### config.mk
export PLATFORM = ihp-sg13g2
export DESIGN_NAME = cas_key_loader
export DESIGN_NICKNAME = d
export VERILOG_FILES = /design/src/rtl/cas_lock_pkg.sv /design/src/rtl/cas_crc8_serial.sv /design/src/rtl/cas_key_loader.sv
export SDC_FILE = /design/constraint.sdc
export NUM_CORES = 1
export LEC_CHECK = 0
export ABC_AREA = 1
export BUFFER_PORTS_ARGS = -buffer_cell sg13g2_buf_2
export CORE_MARGIN = 20
export CORE_UTILIZATION = 62
export DETAILED_ROUTE_END_ITERATION = 8
export PLACE_DENSITY_LB_ADDON = 0.12
export SYNTH_ARGS = -nofsm -noshare
export SYNTH_HDL_FRONTEND = slang
export SYNTH_SLANG_ARGS = --single-unit
### constraint.sdc
create_clock -name clk -period 2.4 [get_ports clk]
set_input_delay 0.36 -clock clk [delete_from_list [all_inputs] [get_ports clk]]
set_output_delay 0.36 -clock clk [all_outputs]
set_load 0.005 [all_outputs]
### src/rtl/cas_lock_pkg.sv
// rtl/cas_lock_pkg.sv - shared loader states and serial CRC-8 step for the CAS-Lock key loader
package cas_lock_pkg;

    typedef enum logic [2:0] {
        S_IDLE,
        S_SHIFT,
        S_CRC,
        S_CHECK,
        S_DONE,
        S_ERROR,
        S_LOCKOUT
    } cas_ld_state_e;

    localparam logic [7:0] CAS_CRC_POLY = 8'h07;
    localparam int         CAS_CRC_W    = 8;

    function automatic logic [CAS_CRC_W-1:0] cas_crc8_step(
        input logic [CAS_CRC_W-1:0] crc,
        input logic                 b
    );
        logic fb;
        fb = crc[CAS_CRC_W-1] ^ b;
        return {crc[CAS_CRC_W-2:0], 1'b0} ^ (fb ? CAS_CRC_POLY : 8'h00);
    endfunction

endpackage

### src/rtl/cas_crc8_serial.sv
// rtl/cas_crc8_serial.sv - one-bit-per-cycle CRC-8 register; residue is zero after a matching CRC byte
module cas_crc8_serial
    import cas_lock_pkg::*;
(
    input  logic                 clk,
    input  logic                 rst,
    input  logic                 clr,
    input  logic                 en,
    input  logic                 bit_in,
    output logic [CAS_CRC_W-1:0] residue
);

    logic [CAS_CRC_W-1:0] r_crc;

    always_ff @(posedge clk) begin
        if (rst || clr) begin
            r_crc <= '0;
        end else if (en) begin
            r_crc <= cas_crc8_step(r_crc, bit_in);
        end
    end

    assign residue = r_crc;

endmodule

### src/rtl/cas_key_loader.sv
// rtl/cas_key_loader.sv - serial CAS-Lock key loader with CRC check and lockout (CRC build: CAS_KEY_CRC_EN)
module cas_key_loader
    import cas_lock_pkg::*;
#(
    parameter int KEY_W    = 64,
    parameter int MAX_FAIL = 3
) (
    input  logic                          clk,
    input  logic                          rst,
    input  logic                          start,
    input  logic                          zeroize,
    input  logic                          key_sdata,
    input  logic                          key_svalid,
    output logic                          key_sready,
    output logic [KEY_W-1:0]              key_out,
    output logic                          key_valid,
    output logic                          key_err,
    output logic                          lockout,
    output logic                          busy,
    output logic [$clog2(MAX_FAIL+1)-1:0] fail_cnt
);

    localparam int                 FC_W     = $clog2(MAX_FAIL + 1);
    localparam int                 CNT_W    = $clog2(KEY_W + CAS_CRC_W);
    localparam logic [CNT_W-1:0]   LAST_KEY = CNT_W'(KEY_W - 1);
    localparam logic [CNT_W-1:0]   LAST_CRC = CNT_W'(CAS_CRC_W - 1);
    localparam logic [FC_W-1:0]    FAIL_LIM = FC_W'(MAX_FAIL);
`ifdef CAS_KEY_CRC_EN
    localparam cas_ld_state_e      S_AFTER_KEY = S_CRC;
`else
    localparam cas_ld_state_e      S_AFTER_KEY = S_CHECK;
`endif

    cas_ld_state_e    r_state, w_next;
    logic [CNT_W-1:0] r_cnt;
    logic [KEY_W-1:0] r_shadow, r_key;
    logic             r_valid, r_err;
    logic [FC_W-1:0]  r_fail, w_fail_inc;
    logic             w_xfer, w_zero, w_start_ok, w_pass;

    assign key_sready = (r_state == S_SHIFT) || (r_state == S_CRC);
    assign w_xfer     = key_svalid && key_sready;
    assign w_zero     = zeroize && (r_state != S_LOCKOUT);
    assign w_start_ok = start && !zeroize &&
                        ((r_state == S_IDLE) || (r_state == S_DONE) || (r_state == S_ERROR));
    assign w_fail_inc = (r_fail == FAIL_LIM) ? r_fail : r_fail + FC_W'(1);

`ifdef CAS_KEY_CRC_EN
    logic [CAS_CRC_W-1:0] w_residue;

    cas_crc8_serial u_crc (
        .clk     (clk),
        .rst     (rst),
        .clr     (w_zero || w_start_ok),
        .en      (w_xfer),
        .bit_in  (key_sdata),
        .residue (w_residue)
    );

    assign w_pass = (w_residue == '0);
`else
    assign w_pass = 1'b1;
`endif

    always_comb begin
        w_next = r_state;
        if (w_zero) begin
            w_next = S_IDLE;
        end else begin
            case (r_state)
                S_IDLE, S_DONE, S_ERROR: if (w_start_ok) w_next = S_SHIFT;
                S_SHIFT:   if (w_xfer && (r_cnt == LAST_KEY)) w_next = S_AFTER_KEY;
                S_CRC:     if (w_xfer && (r_cnt == LAST_CRC)) w_next = S_CHECK;
                S_CHECK:   w_next = w_pass ? S_DONE
                                  : ((w_fail_inc == FAIL_LIM) ? S_LOCKOUT : S_ERROR);
                S_LOCKOUT: w_next = S_LOCKOUT;
                default:   w_next = S_IDLE;
            endcase
        end
    end

    // Shadow fills from the top so the first received bit lands in bit 0.
    always_ff @(posedge clk) begin
        if (rst) begin
            r_state  <= S_IDLE;
            r_cnt    <= '0;
            r_shadow <= '0;
            r_key    <= '0;
            r_valid  <= 1'b0;
            r_err    <= 1'b0;
            r_fail   <= '0;
        end else begin
            r_state <= w_next;
            if (w_zero || w_start_ok) begin
                r_cnt    <= '0;
                r_shadow <= '0;
                r_key    <= '0;
                r_valid  <= 1'b0;
                r_err    <= 1'b0;
            end else begin
                if (w_xfer) begin
                    if (r_state == S_SHIFT) begin
                        r_shadow <= {key_sdata, r_shadow[KEY_W-1:1]};
                    end
                    r_cnt <= (w_next != r_state) ? '0 : r_cnt + CNT_W'(1);
                end
                if (r_state == S_CHECK) begin
                    r_shadow <= '0;
                    if (w_pass) begin
                        r_key   <= r_shadow;
                        r_valid <= 1'b1;
                    end else begin
                        r_fail <= w_fail_inc;
                        r_err  <= 1'b1;
                    end
                end
            end
        end
    end

    assign key_out   = r_key;
    assign key_valid = r_valid;
    assign key_err   = r_err;
    assign fail_cnt  = r_fail;
    assign lockout   = (r_state == S_LOCKOUT);
    assign busy      = (r_state == S_SHIFT) || (r_state == S_CRC) || (r_state == S_CHECK);

endmodule
### ihp-sg13g2_excerpts/config.mk
# Excerpt of ihp-sg13g2/config.mk
# A value set with ?= is a default, which the design's own settings replace.
export DONT_USE_CELLS += \
sg13g2_lgcp_1 \
sg13g2_sighold \
sg13g2_slgcp_1 \
sg13g2_dfrbp_2
export IO_PLACER_V ?= Metal2
export IO_PLACER_H ?= Metal3
export CORE_MARGIN ?= 17.5
export PLACE_DENSITY ?= 0.65
export MIN_ROUTING_LAYER    ?= Metal2
export MAX_ROUTING_LAYER    ?= Metal5
### ihp-sg13g2_excerpts/tech.lef
# Excerpt of ihp-sg13g2/lef/sg13g2_tech.lef
LAYER Metal1
  TYPE ROUTING ;
  DIRECTION HORIZONTAL ;
  PITCH 0.42 ;
  WIDTH 0.16 ;
END Metal1
LAYER Metal2
  TYPE ROUTING ;
  DIRECTION VERTICAL ;
  PITCH 0.48 ;
  WIDTH 0.20 ;
END Metal2
LAYER Metal3
  TYPE ROUTING ;
  DIRECTION HORIZONTAL ;
  PITCH 0.42 ;
  WIDTH 0.20 ;
END Metal3
LAYER Metal4
  TYPE ROUTING ;
  DIRECTION VERTICAL ;
  PITCH 0.48 ;
  WIDTH 0.20 ;
END Metal4
LAYER Metal5
  TYPE ROUTING ;
  DIRECTION HORIZONTAL ;
  PITCH 0.42 ;
  WIDTH 0.20 ;
END Metal5
# Excerpt of ihp-sg13g2/lef/sg13g2_stdcell.lef
SITE CoreSite
  CLASS CORE ;
  SIZE 0.48 BY 3.78 ;
END CoreSite
### ihp-sg13g2_excerpts/setRC.tcl
# Excerpt of ihp-sg13g2/setRC.tcl
# Resistance in kohm and capacitance in pF, per um of wire. Final timing uses extracted values instead.
set_layer_rc -layer Metal2 -resistance 2.53519E-03 -capacitance 1.69121E-04
set_layer_rc -layer Metal3 -resistance 1.54329E-03 -capacitance 1.82832E-04
set_layer_rc -layer Metal4 -resistance 6.31424E-04 -capacitance 1.66454E-04
set_layer_rc -layer Metal5 -resistance 6.84051E-04 -capacitance 8.57431E-05
set_wire_rc -signal -resistance 2.07259E-03 -capacitance 1.73072E-04
set_wire_rc -clock -resistance 2.48603E-03 -capacitance 1.44812E-04
### ihp-sg13g2_excerpts/cells.lib
/* Parts of the Liberty data used for synthesis and timing (excerpt, values as in the source).
   Cells: for some kinds of gate, the type with the most instances after synthesis of run 1. It also
   covers part of the worst setup path after layout of run 1. Some of that path's arcs have their
   delay table, with only the index points near the path's slews and loads. Of an arc's conditions,
   only those that set its delay on the path are kept. Everything else is left out. */
/* ihp-sg13g2/lib/sg13g2_stdcell_typ_1p20V_25C.lib */
library (sg13g2_stdcell_typ_1p20V_25C) {
  delay_model : table_lookup;
  capacitive_load_unit (1,pf);
  leakage_power_unit : "1pW";
  time_unit : "1ns";
  voltage_unit : "1V";
  input_threshold_pct_fall : 50;
  input_threshold_pct_rise : 50;
  nom_temperature : 25;
  nom_voltage : 1.2;
  output_threshold_pct_fall : 50;
  output_threshold_pct_rise : 50;
  slew_lower_threshold_pct_fall : 20;
  slew_lower_threshold_pct_rise : 20;
  slew_upper_threshold_pct_fall : 80;
  slew_upper_threshold_pct_rise : 80;
  operating_conditions (sg13g2_stdcell_typ_1p20V_25C) {
    process : 1;
    temperature : 25;
    voltage : 1.2;
  }
  lu_table_template (TIMING_DELAY_7x7ds1) {
    variable_1 : input_net_transition;
    variable_2 : total_output_net_capacitance;
  }
  cell (sg13g2_a21oi_1) {
    area : 9.072;
    cell_leakage_power : 114.477;
    pin (Y) {
      direction : "output";
      function : "!((A1*A2)+B1)";
      max_capacitance : 0.3;
      timing () {
        related_pin : "B1";
        timing_sense : negative_unate;
        timing_type : combinational;
        when : "(A1 * !A2)";
        cell_rise (TIMING_DELAY_7x7ds1) {
          index_1 ("0.0966, 0.174, 0.3294");
          index_2 ("0.001, 0.0234");
          values ( \
            "0.0714742, 0.213119", \
            "0.0880628, 0.246723", \
            "0.110441, 0.306734" \
          );
        }
      }
    }
    pin (A1) {
      direction : "input";
      capacitance : 0.00301392;
    }
    pin (A2) {
      direction : "input";
      capacitance : 0.00304949;
    }
    pin (B1) {
      direction : "input";
      capacitance : 0.00287829;
    }
  }
  cell (sg13g2_buf_1) {
    area : 7.2576;
    cell_leakage_power : 110.317;
    pin (X) {
      direction : "output";
      function : "A";
      max_capacitance : 0.3;
      timing () {
        related_pin : "A";
        timing_sense : positive_unate;
        timing_type : combinational;
        cell_fall (TIMING_DELAY_7x7ds1) {
          index_1 ("0.0186, 0.0966, 0.174, 0.3294, 0.6408");
          index_2 ("0.0234, 0.039");
          values ( \
            "0.107891, 0.142774", \
            "0.142136, 0.177085", \
            "0.163464, 0.198522", \
            "0.194589, 0.229552", \
            "0.237272, 0.27227" \
          );
        }
      }
    }
    pin (A) {
      direction : "input";
      capacitance : 0.00226339;
    }
  }
  cell (sg13g2_dfrbpq_1) {
    area : 48.9888;
    cell_leakage_power : 510.516;
    pin (Q) {
      direction : "output";
      function : "IQ";
      max_capacitance : 0.3;
      timing () {
        related_pin : "CLK";
        timing_sense : non_unate;
        timing_type : rising_edge;
        cell_rise (TIMING_DELAY_7x7ds1) {
          index_1 ("0.0186, 0.0966, 0.174");
          index_2 ("0.0234, 0.039");
          values ( \
            "0.221556, 0.264872", \
            "0.259702, 0.303134", \
            "0.28525, 0.328671" \
          );
        }
      }
    }
    pin (CLK) {
      direction : "input";
      capacitance : 0.00276968;
    }
    pin (D) {
      direction : "input";
      capacitance : 0.00141962;
    }
    pin (RESET_B) {
      direction : "input";
      capacitance : 0.00508666;
    }
    ff (IQ,IQN) {
      clear : "RESET_B'";
      clocked_on : "CLK";
      next_state : "D";
    }
  }
  cell (sg13g2_inv_4) {
    area : 10.8864;
    pin (Y) {
      direction : "output";
      function : "!(A)";
      max_capacitance : 1.2;
      timing () {
        related_pin : "A";
        timing_sense : negative_unate;
        timing_type : combinational;
        cell_fall (TIMING_DELAY_7x7ds1) {
          index_1 ("0.0966, 0.174, 0.3294");
          index_2 ("0.001, 0.0936, 0.156");
          values ( \
            "0.0319803, 0.117677, 0.155566", \
            "0.0399339, 0.151627, 0.196367", \
            "0.0498548, 0.202455, 0.260076" \
          );
        }
      }
    }
    pin (A) {
      direction : "input";
      capacitance : 0.0112211;
    }
  }
  cell (sg13g2_nand2_1) {
    area : 7.2576;
    cell_leakage_power : 81.2456;
    pin (Y) {
      direction : "output";
      function : "!(A*B)";
      max_capacitance : 0.3;
    }
    pin (A) {
      direction : "input";
      capacitance : 0.00288593;
    }
    pin (B) {
      direction : "input";
      capacitance : 0.00297812;
    }
  }
  cell (sg13g2_nand3_1) {
    area : 9.072;
    pin (Y) {
      direction : "output";
      function : "!(A*B*C)";
      max_capacitance : 0.3;
      timing () {
        related_pin : "A";
        timing_sense : negative_unate;
        timing_type : combinational;
        cell_fall (TIMING_DELAY_7x7ds1) {
          index_1 ("0.0186, 0.0966, 0.174");
          index_2 ("0.039, 0.0648, 0.108");
          values ( \
            "0.273306, 0.426913, 0.684112", \
            "0.310674, 0.464647, 0.722055", \
            "0.347774, 0.502035, 0.759518" \
          );
        }
      }
    }
    pin (A) {
      direction : "input";
      capacitance : 0.00287977;
    }
    pin (B) {
      direction : "input";
      capacitance : 0.00300949;
    }
    pin (C) {
      direction : "input";
      capacitance : 0.00297917;
    }
  }
}
* The excerpt's cells in the synthesized netlist of run 1
** Instances and area
- nand2_1 :: number 279, total area 2024.9 um^2
- dfrbpq_1 :: number 139, total area 6809.4 um^2
- a21oi_1 :: number 74, total area 671.3 um^2
- buf_1 :: number 32, total area 232.2 um^2
- nand3_1 :: number 10, total area 90.7 um^2
- inv_4 :: number 2, total area 21.8 um^2
- types not in the excerpt (18) :: number 131, total area 1696.5 um^2
- total :: number 667, total area 11546.8 um^2

* Slew, load and delay along the final worst setup path of run 1
Extracted parasitics: loads include the wires, and delays are computed at the effective capacitance, not at the whole load.
** Start of the path
- Kind :: register -> register
- Clock arrival at the launching flip-flop :: 0.4231 ns
** Arc by arc
- dfrbpq_1 :: pins CLK->Q, edges rise->rise, input wire delay 0.0000 ns, slew at the input 0.0375 ns, fanout 6, output load 0.0383 pF, cell delay 0.2717 ns, arrival at the output 0.6947 ns
- inv_4 :: pins A->Y, edges rise->fall, input wire delay 0.0007 ns, slew at the input 0.1602 ns, fanout 5, output load 0.0252 pF, cell delay 0.0664 ns, arrival at the output 0.7618 ns
- nor2_2 :: pins B->Y, edges fall->rise, input wire delay 0.0003 ns, slew at the input 0.0470 ns, fanout 2, output load 0.0107 pF, cell delay 0.0701 ns, arrival at the output 0.8322 ns
- nand2_2 :: pins A->Y, edges rise->fall, input wire delay 0.0001 ns, slew at the input 0.0666 ns, fanout 4, output load 0.0179 pF, cell delay 0.0823 ns, arrival at the output 0.9146 ns
- nand2_2 :: pins A->Y, edges fall->rise, input wire delay 0.0001 ns, slew at the input 0.0737 ns, fanout 5, output load 0.0195 pF, cell delay 0.0671 ns, arrival at the output 0.9817 ns
- nand3_1 :: pins A->Y, edges rise->fall, input wire delay 0.0002 ns, slew at the input 0.0570 ns, fanout 8, output load 0.0453 pF, cell delay 0.3288 ns, arrival at the output 1.3106 ns
- buf_1 :: pins A->X, edges fall->fall, input wire delay 0.0002 ns, slew at the input 0.3836 ns, fanout 7, output load 0.0357 pF, cell delay 0.2290 ns, arrival at the output 1.5399 ns
- buf_1 :: pins A->X, edges fall->fall, input wire delay 0.0011 ns, slew at the input 0.1190 ns, fanout 7, output load 0.0296 pF, cell delay 0.1618 ns, arrival at the output 1.7028 ns
- buf_1 :: pins A->X, edges fall->fall, input wire delay 0.0007 ns, slew at the input 0.0980 ns, fanout 8, output load 0.0362 pF, cell delay 0.1709 ns, arrival at the output 1.8744 ns
- a21oi_1 :: pins B1->Y, edges fall->rise, input wire delay 0.0007 ns, slew at the input 0.1178 ns, fanout 1, output load 0.0074 pF, cell delay 0.1179 ns, arrival at the output 1.9930 ns
** End of the path
- Arrival time :: 1.9931 ns
- Required time :: 2.6906 ns
- Slack :: 0.6975 ns

==> results of run 1 <==
[critical path: cells and delay by family, from the launching register on]
family          cells  cell delay (ns)
simple gates        4             0.55
compound gates      1             0.12
flops               1             0.27
buf+inv             4             0.63
[state kept, by name (all words and copies together), names as in the netlist]
| name | count |
|---|---|
| key_out | 64 |
| key_valid | 1 |
| r_cnt | 7 |
| r_state | 3 |
| r_shadow | 64 |
[stage by stage]
stage               setup slack (ns)  total power, mW
floorplan                       1.31             3.25
global route                   0.505             5.02
CTS                            0.674             4.89
finish                         0.697             4.88
global placement               0.750             3.24
detailed placement             0.675             3.25
[per-layer routing]
metal / part of all wire / GRT usage
Metal2: 0.57 / 0.234
Metal3: 0.41 / 0.126
Metal4: 0.015 / 0
Metal5: 0 / 0
[layout by cell type, fill, tap and decap left out]
master,n
nand2_1,279
dfrbpq_1,139
tiehi,139
a21oi_1,74
buf_2,74
buf_1,64
a21oi_2,60
buf_4,33
inv_1,30
buf_8,16
nor2_1,14
nand3_1,10
nor3_1,6
nand2_2,4
o21ai_1,4
tielo,3
inv_4,2
nor2_2,2
nor2b_1,2
nor3_2,1
inv_2,1
and2_1,1
nand2b_1,1
[power by group]
| part | internal, mW | switching, mW | total [mW] |
|---|---|---|---|
| registers | 3.13 | 0.000769 | 3.13 |
| logic | 0.0141 | 0.0714 | 0.0856 |
| clock network | 1.00 | 0.658 | 1.66 |
[worst paths after layout]
kind / from / to / slack (ns) / depth (start not counted)
worst max-delay path: r_state[1]$_SDFF_PP0_ / key_out[40]$_SDFFE_PP0P_ / 0.70 / 9
worst min-delay path: rst / r_state[2]$_SDFF_PP0_ / 0.07 / 2
worst max register to register: r_state[1]$_SDFF_PP0_ / key_out[40]$_SDFFE_PP0P_ / 0.70 / 9
worst min register to register: key_valid$_SDFFE_PP0P_ / key_valid$_SDFFE_PP0P_ / 0.29 / 2
[cell families after synthesis]
family | Yosys count
compound gates | 138
flops | 139
buf+inv | 68
other cells | 2
simple gates | 320
[cell type report]
| cell class | instances | area, um2 | share of cell area |
|---|---|---|---|
| Clock buffer | 49 | 856 | 0.0612 |
| Clock inverter | 11 | 59.9 | 0.00428 |
| Inverter | 22 | 132 | 0.00947 |
| Multi-Input combinational cell | 458 | 3970 | 0.284 |
| Sequential cell | 139 | 6810 | 0.487 |
| Tie cell | 142 | 1030 | 0.0737 |
| Timing Repair Buffer | 138 | 1140 | 0.0812 |
==> results.yml, run 1 <==
yosys:
  synth.cells.most_frequent: "279 x nand2_1, 139 x dfrbpq_1, 74 x a21oi_1, 60 x a21oi_2, 32 x buf_1"
  yosys_warnings: 1
  synth_cells: 667
  synth_comb_area_leader: "simple AND/OR/NAND/NOR gates"
  yosysSeqAreaShare: 0.590
  synth.distinct_cells: 24
  synth.largest_area_cell: "dfrbpq_1"
  synth.most_common_cell: "nand2_1"
  synthXorXnorAreaFrac: 0
  yosysTopAreaCellShare: 0.590
  synth_simple_gate_area_frac: 0.207
  syn_area_per_cell_um2: 17.3
  synth_seq_cells: 139
  syn-cell-area_um2: 11500
  synth_mux_area_frac: 0
  synthFlopType: "dfrbpq_1"
  synth-compound-area-share: 0.137
  synth.area.top_cells: "dfrbpq_1 59%, nand2_1 18%, a21oi_2 7.5%, a21oi_1 5.8%, buf_16 2.4%"
detailed_routing:
  metal4WireLength_um: 298
  antenna_left: 0
  vias: 4948
  drt-initial-drc-count: 205
  dr.pass1.iters: 4
  wl_per_cell_um: 20.5
  wl_metal3_um: 8060
  wl_um: 19600
  wl_metal2_um: 11300
  drcViolationCount: 0
  viasPerCell: 5.16
floorplanning:
  die_x_um: 176
  rows: 35
  core_um2: 18000
  start_util: 0.643
  die-area_um2: 31100
  die_h_um: 176
  tap_cells: 0
  io_pins: 77
worst_setup_path:
  endpoint_kind: "flip-flop"
  arrival_ns: 1.99
  startpoint_type: "flip-flop"
  crit_chain: "inv_4 -> nor2_2 -> nand2_2 -> nand2_2 -> nand3_1 -> buf_1 -> buf_1 -> buf_1 -> a21oi_1"
  cp.required_ns: 2.69
  critical_path_class: "reg2reg"
  cpMostUsedCell: "buf_1"
  path_max_fanout: 8
  slowest_stage: "nand3_1"
  cpPeakStageDelay_ns: 0.33
timing:
  drv_slew: 0
  slew_headroom: 0.847
  drv_fanout: 1
  fmax_ghz: 0.587
  setup_violations: 0
  hold_slack_ns: 0.0724
  finalHoldViolations: 0
  fin_worst_skew_ns: 0.0103
  tightest_slew_ns: 0.384
  grt_setup_unrepaired: "no"
  fin_crit_sh: 0.709
  min_period_ns: 1.70
  tns_ns: 0
clock_tree:
  clk_latency_ns: 0.43
  clock-root-buffer: "buf_4"
  cts_tree: "built"
  h-tree-depth: 5
  cts.path.max_buffers: 3
  holdBufCountCts: 0
  cts_resized: 0
  cts.sinks: 139
  path_clk_slew_ns: 0.04
  cts_setup_buffers: 0
  cts_buffers: 49
power:
  p_leak_nw: 313
  peakVddDrop_mv: 5.66
  powerDensity_nw_per_um2: 349
final_layout:
  fin_nets: 956
  stdcell_count: 959
  utilization: 0.779
  area_delta_synth_final_pct: 21.2
  diodes: 0
  n_fill_cell: 772
  drive_gt1_frac: 0.201
  design_area_um2: 14000
flow_run:
  maxCapViolCount: 0
grt:
  grt_pass1_wl_um: 31900
  overflow: 0
  grt_use_total: 0.0869
  antenna_found_initial: 0
  grt_pass1_vias: 5133
  grt_max_degree: 17
placement:
  gp_congestion: 0.499
  place.port_buffers: 73
  place_area_um2: 13100
  place_inst: 899
  dp_hpwl_um: 14800
min_path:
  hold_class: "in2reg"
status:
  status: "complete, but fails checks"
  violations: "max-fanout violations"
(Power assumes the default switching activity.)
==> run 2, diff against run 1 <==
CORE_UTILIZATION = 52   (was 62)
clock period = 1.4 ns   (was 2.4 ns; I/O delays follow)
==> results.yml, run 2 (synthesis gave the netlist of run 1 again) <==
min_path:
  hp-start: "key_sdata"
  hold_path_depth: 3
  hold_class: "in2reg"
  hold_end: "r_shadow[63]$_SDFFE_PP0P_"
floorplanning:
  die_x_um: 189
  rows: 38
  core_um2: 21400
  die_h_um: 189
  die-area_um2: 35700
  tap_cells: 0
  io_pins: 77
  start_util: 0.540
grt:
  grt_pass1_wl_um: 32600
  grt_use_total: 0.0772
  grt_max_degree: 17
  antenna_found_initial: 0
  grt_pass1_vias: 5233
  overflow: 0
detailed_routing:
  drcViolationCount: 0
  wl_per_cell_um: 20.7
  wl_um: 20200
  dr.pass1.iters: 4
  vias: 4949
  viasPerCell: 5.08
  antenna_left: 0
  drt-initial-drc-count: 237
power:
  powerDensity_nw_per_um2: 697
  p_leak_nw: 493
  peakVddDrop_mv: 14.1
timing:
  slew_headroom: 0.885
  drv_slew: 0
  fmax_ghz: 0.769
  hold_slack_ns: 0.0461
  drv_fanout: 1
  fin_crit_sh: 0.929
  setup_violations: 0
  finalHoldViolations: 0
  fin_worst_skew_ns: 0.0109
  tightest_slew_ns: 0.288
  min_period_ns: 1.30
final_layout:
  drive_gt1_frac: 0.219
  mostFrequentLayoutCells: "278 x nand2_1, 139 x dfrbpq_1, 139 x tiehi, 85 x buf_2, 74 x a21oi_1"
  fin_nets: 972
  utilization: 0.697
  layout_commonest_cell: "nand2_1"
  diodes: 0
  area_delta_synth_final_pct: 29.0
clock_tree:
  cts.path.max_buffers: 3
  path_clk_slew_ns: 0.02
  cts_tree: "built"
  clk_latency_ns: 0.37
  clock-root-buffer: "buf_8"
  cts.sinks: 139
  h-tree-depth: 5
  cts_buffers: 49
worst_setup_path:
  startpoint_type: "flip-flop"
  cp.required_ns: 1.64
  reg2reg_slack_ns: 0.1
  critical_path_class: "reg2reg"
  r2r_end: "r_cnt[3]$_SDFFE_PP0P_"
  path_max_fanout: 5
  critPathLaunch: "r_state[0]$_SDFF_PP0_"
  arrival_ns: 1.54
  worstRegToRegCells: 11
  endpoint_kind: "flip-flop"
  timing.rr.start: "r_state[0]$_SDFF_PP0_"
placement:
  gp_congestion: 0.504
  dp_hpwl_um: 15000
  place.port_buffers: 73
status:
  status: "complete, but fails checks"
  violations: "max-fanout violations"
flow_run:
  maxCapViolCount: 0
==> run 2: cell count changes in the layout (fill, tap and decap cells not counted), sizes merged <==
cell,before,now
buf,187,202
dlygate4sd3,0,1
==> run 2: power breakdown <==
| group | switching, mW | internal [mW] | total (mW) |
|---|---|---|---|
| Sequential | 0.00107 | 5.38 | 5.38 |
| Combinational | 0.127 | 0.0389 | 0.166 |
| Clock | 1.44 | 3.41 | 4.84 |
==> run 2: worst max-delay path by stage <==
stage / to / slack, ns / cells past startpoint
CTS: r_shadow[48]$_SDFFE_PP0P_ / 0.06 / 10
global route: r_cnt[3]$_SDFFE_PP0P_ / -0.02 / 11
global placement: key_out[49]$_SDFFE_PP0P_ / 0.08 / 8
detailed placement: r_shadow[31]$_SDFFE_PP0P_ / 0.07 / 10
finish: r_cnt[3]$_SDFFE_PP0P_ / 0.1 / 11
floorplan: r_shadow[0]$_SDFFE_PP0P_ / 0.33 / 12
==> run 2: area by class of cell <==
| cell class | count | area [um2] |
|---|---|---|
| clock buffers | 49 | 1500 |
| clock inverters | 11 | 59.9 |
| fillers | 1016 | 6470 |
| inverters | 22 | 132 |
| multi-input cells | 458 | 3970 |
| flip-flops and latches | 139 | 6810 |
| tie cells | 142 | 1030 |
| repair buffers | 154 | 1390 |
==> run 2: worst max-delay path: stages (launching register included) <==
cell      delay, ns
dfrbpq_1       0.23
inv_1          0.09
nor2_1         0.10
nand2_2        0.13
buf_1          0.10
nand2_1        0.04
nand2b_1       0.09
nand2_1        0.05
nand2_1        0.05
o21ai_1        0.05
nand3_1        0.16
a21oi_1        0.10
==> run 2: repair_timing <==
action | in CTS | in global routing
setup buffers | 0 | 3
endpoints found under the setup margin | 0 | 61
endpoints found under the hold margin | 3 | 0
resized for setup | 0 | 6
hold buffers | 1 | 0
==> run 2: metal layers <==
layer | wire length, um | track usage
Metal5 | 0 | 0
Metal4 | 238 | 0.000622
Metal3 | 8430 | 0.118
Metal2 | 11500 | 0.199
==> run 2: metrics by stage <==
| stage | setup slack [ns] | power [mW] | cells | TNS [ns] | cell area, um2 |
|---|---|---|---|---|---|
| CTS | 0.0551 | 10.4 | 972 | 0 | 14900 |
| global route | -0.0202 | 10.7 | 975 | -0.106 | 14900 |
| finish | 0.0988 | 10.4 | 975 | 0 | 14900 |
| detailed placement | 0.0749 | 5.58 | 911 | 0 | 13300 |
| floorplan | 0.326 | 5.57 | 807 | 0 | 12600 |
| global placement | 0.0751 | 5.58 | 911 | 0 | 13300 |
==> run 3, diff against run 2 <==
REMOVE_ABC_BUFFERS = 1   (was not set)
==> results.yml, run 3 (synthesis gave the netlist of run 1 again) <==
flow_run:
  maxCapViolCount: 0
worst_setup_path:
  crit_family: "buffers and inverters"
  cpMostUsedCell: "inv_1"
  path_max_fanout: 5
  crit_buf_inv: 4
  crit_chain: "inv_1 -> nand3_1 -> inv_1 -> nor2_1 -> inv_1 -> buf_2"
  endpoint_kind: "output port"
  cp.required_ns: 1.19
  startpoint_type: "flip-flop"
  slowest_stage: "dfrbpq_1"
  cpPeakStageDelay_ns: 0.24
  arrival_ns: 1.09
  critical_path_class: "reg2out"
clock_tree:
  cts_tree: "built"
  path_clk_slew_ns: 0.02
  clock-root-buffer: "buf_8"
  cts_buffers: 49
  cts.path.max_buffers: 3
  h-tree-depth: 5
  clk_latency_ns: 0.37
  cts.sinks: 139
timing:
  slew_headroom: 0.895
  min_period_ns: 1.30
  finalHoldViolations: 0
  tns_ns: 0
  setup_violations: 0
  fmax_ghz: 0.772
  drv_fanout: 1
  fin_crit_sh: 0.926
  fin_worst_skew_ns: 0.00613
  drv_slew: 0
  tightest_slew_ns: 0.264
floorplanning:
  tap_cells: 0
  die_h_um: 189
  rows: 38
  start_util: 0.540
  die_x_um: 189
  die-area_um2: 35700
  core_um2: 21400
  io_pins: 77
power:
  peakVddDrop_mv: 44.6
  powerDensity_nw_per_um2: 696
  p_leak_nw: 489
  total_power_mw: 10.4
grt:
  grt_pass1_wl_um: 32800
  grt_max_degree: 17
  grt_use_total: 0.0781
  antenna_found_initial: 0
  grt_pass1_vias: 5201
  overflow: 0
detailed_routing:
  viasPerCell: 5.01
  wl_um: 20200
  dr.pass1.iters: 4
  drt-initial-drc-count: 254
  wl_per_cell_um: 20.7
  vias: 4899
  drcViolationCount: 0
  antenna_left: 0
final_layout:
  drive_gt1_frac: 0.227
  mostFrequentLayoutCells: "278 x nand2_1, 139 x tiehi, 137 x dfrbpq_1, 92 x buf_2, 74 x a21oi_1"
  fin_nets: 974
  diodes: 0
  utilization: 0.697
  n_fill_cell: 1038
  layout_commonest_cell: "nand2_1"
  area_delta_synth_final_pct: 29.1
status:
  status: "complete, but fails checks"
  violations: "max-fanout violations"
placement:
  dp_hpwl_um: 15100
  gp_congestion: 0.495
  place.port_buffers: 73
min_path:
  hold_class: "in2reg"
run 3: per-stage QoR:
stage / hold slack (ns) / instance area, um2 / std cells / worst slack [ns]
4_1_cts: 0.0273 / 14800 / 973 / 0.00233
6_report: 0.0385 / 14900 / 977 / 0.104
3_5_place_dp: 0.291 / 13300 / 912 / -0.0349
2_1_floorplan: 0.263 / 11900 / 761 / -1.64
5_1_grt: 0.0239 / 14900 / 977 / -0.0235
3_3_place_gp: 0.287 / 13300 / 911 / 0.0695
run 3: layout make-up:
cell class / instances / area (um2) / area share
clock buffers: 49 / 1500 / 0.101
clock inverters: 11 / 59.9 / 0.00402
inverters: 22 / 132 / 0.00889
multi-input cells: 458 / 3970 / 0.266
flip-flops and latches: 139 / 6810 / 0.457
tie cells: 142 / 1030 / 0.0691
repair buffers: 156 / 1390 / 0.0935
run 3: per-layer routing:
metal	vias up	GRT usage	wire, um
Metal3	49	0.118	8510
Metal5	-	0	0
Metal2	2129	0.203	11500
Metal4	0	0.000249	217
Metal1	2721	-	-
run 3: worst register-to-register path, delay by kind of cell (launching register included):
family	cells	stage delay, ns
buffers and inverters	5	0.47
and+or+nand+nor	5	0.39
DFF	1	0.23
AOI/OAI and AO/OA	1	0.07
run 3: power breakdown:
group / total (mW) / internal, mW / switching, mW
sequential: 5.38 / 5.38 / 0.00119
clock: 4.83 / 3.41 / 1.42
combinational: 0.166 / 0.0395 / 0.127
run 3: final timing paths:
path / to / slack (ns) / cells past startpoint / start
hold reg to reg: key_out[14]$_SDFFE_PP0P_ / 0.30 / 2 / key_out[14]$_SDFFE_PP0P_
hold / removal: r_shadow[63]$_SDFFE_PP0P_ / 0.04 / 3 / key_sdata
setup reg to reg: r_shadow[47]$_SDFFE_PP0P_ / 0.12 / 11 / r_state[1]$_SDFF_PP0_
setup / recovery: key_sready / 0.10 / 6 / r_state[0]$_SDFF_PP0_
run 3: what timing repair did:
item                                    CTS  global route
endpoints found under the setup margin   29           118
pin swaps                                 0             2
hold buffers                              1             0
setup buffers                             0             4
gates resized for setup                   1             9
hold endpoints to repair                  3             0
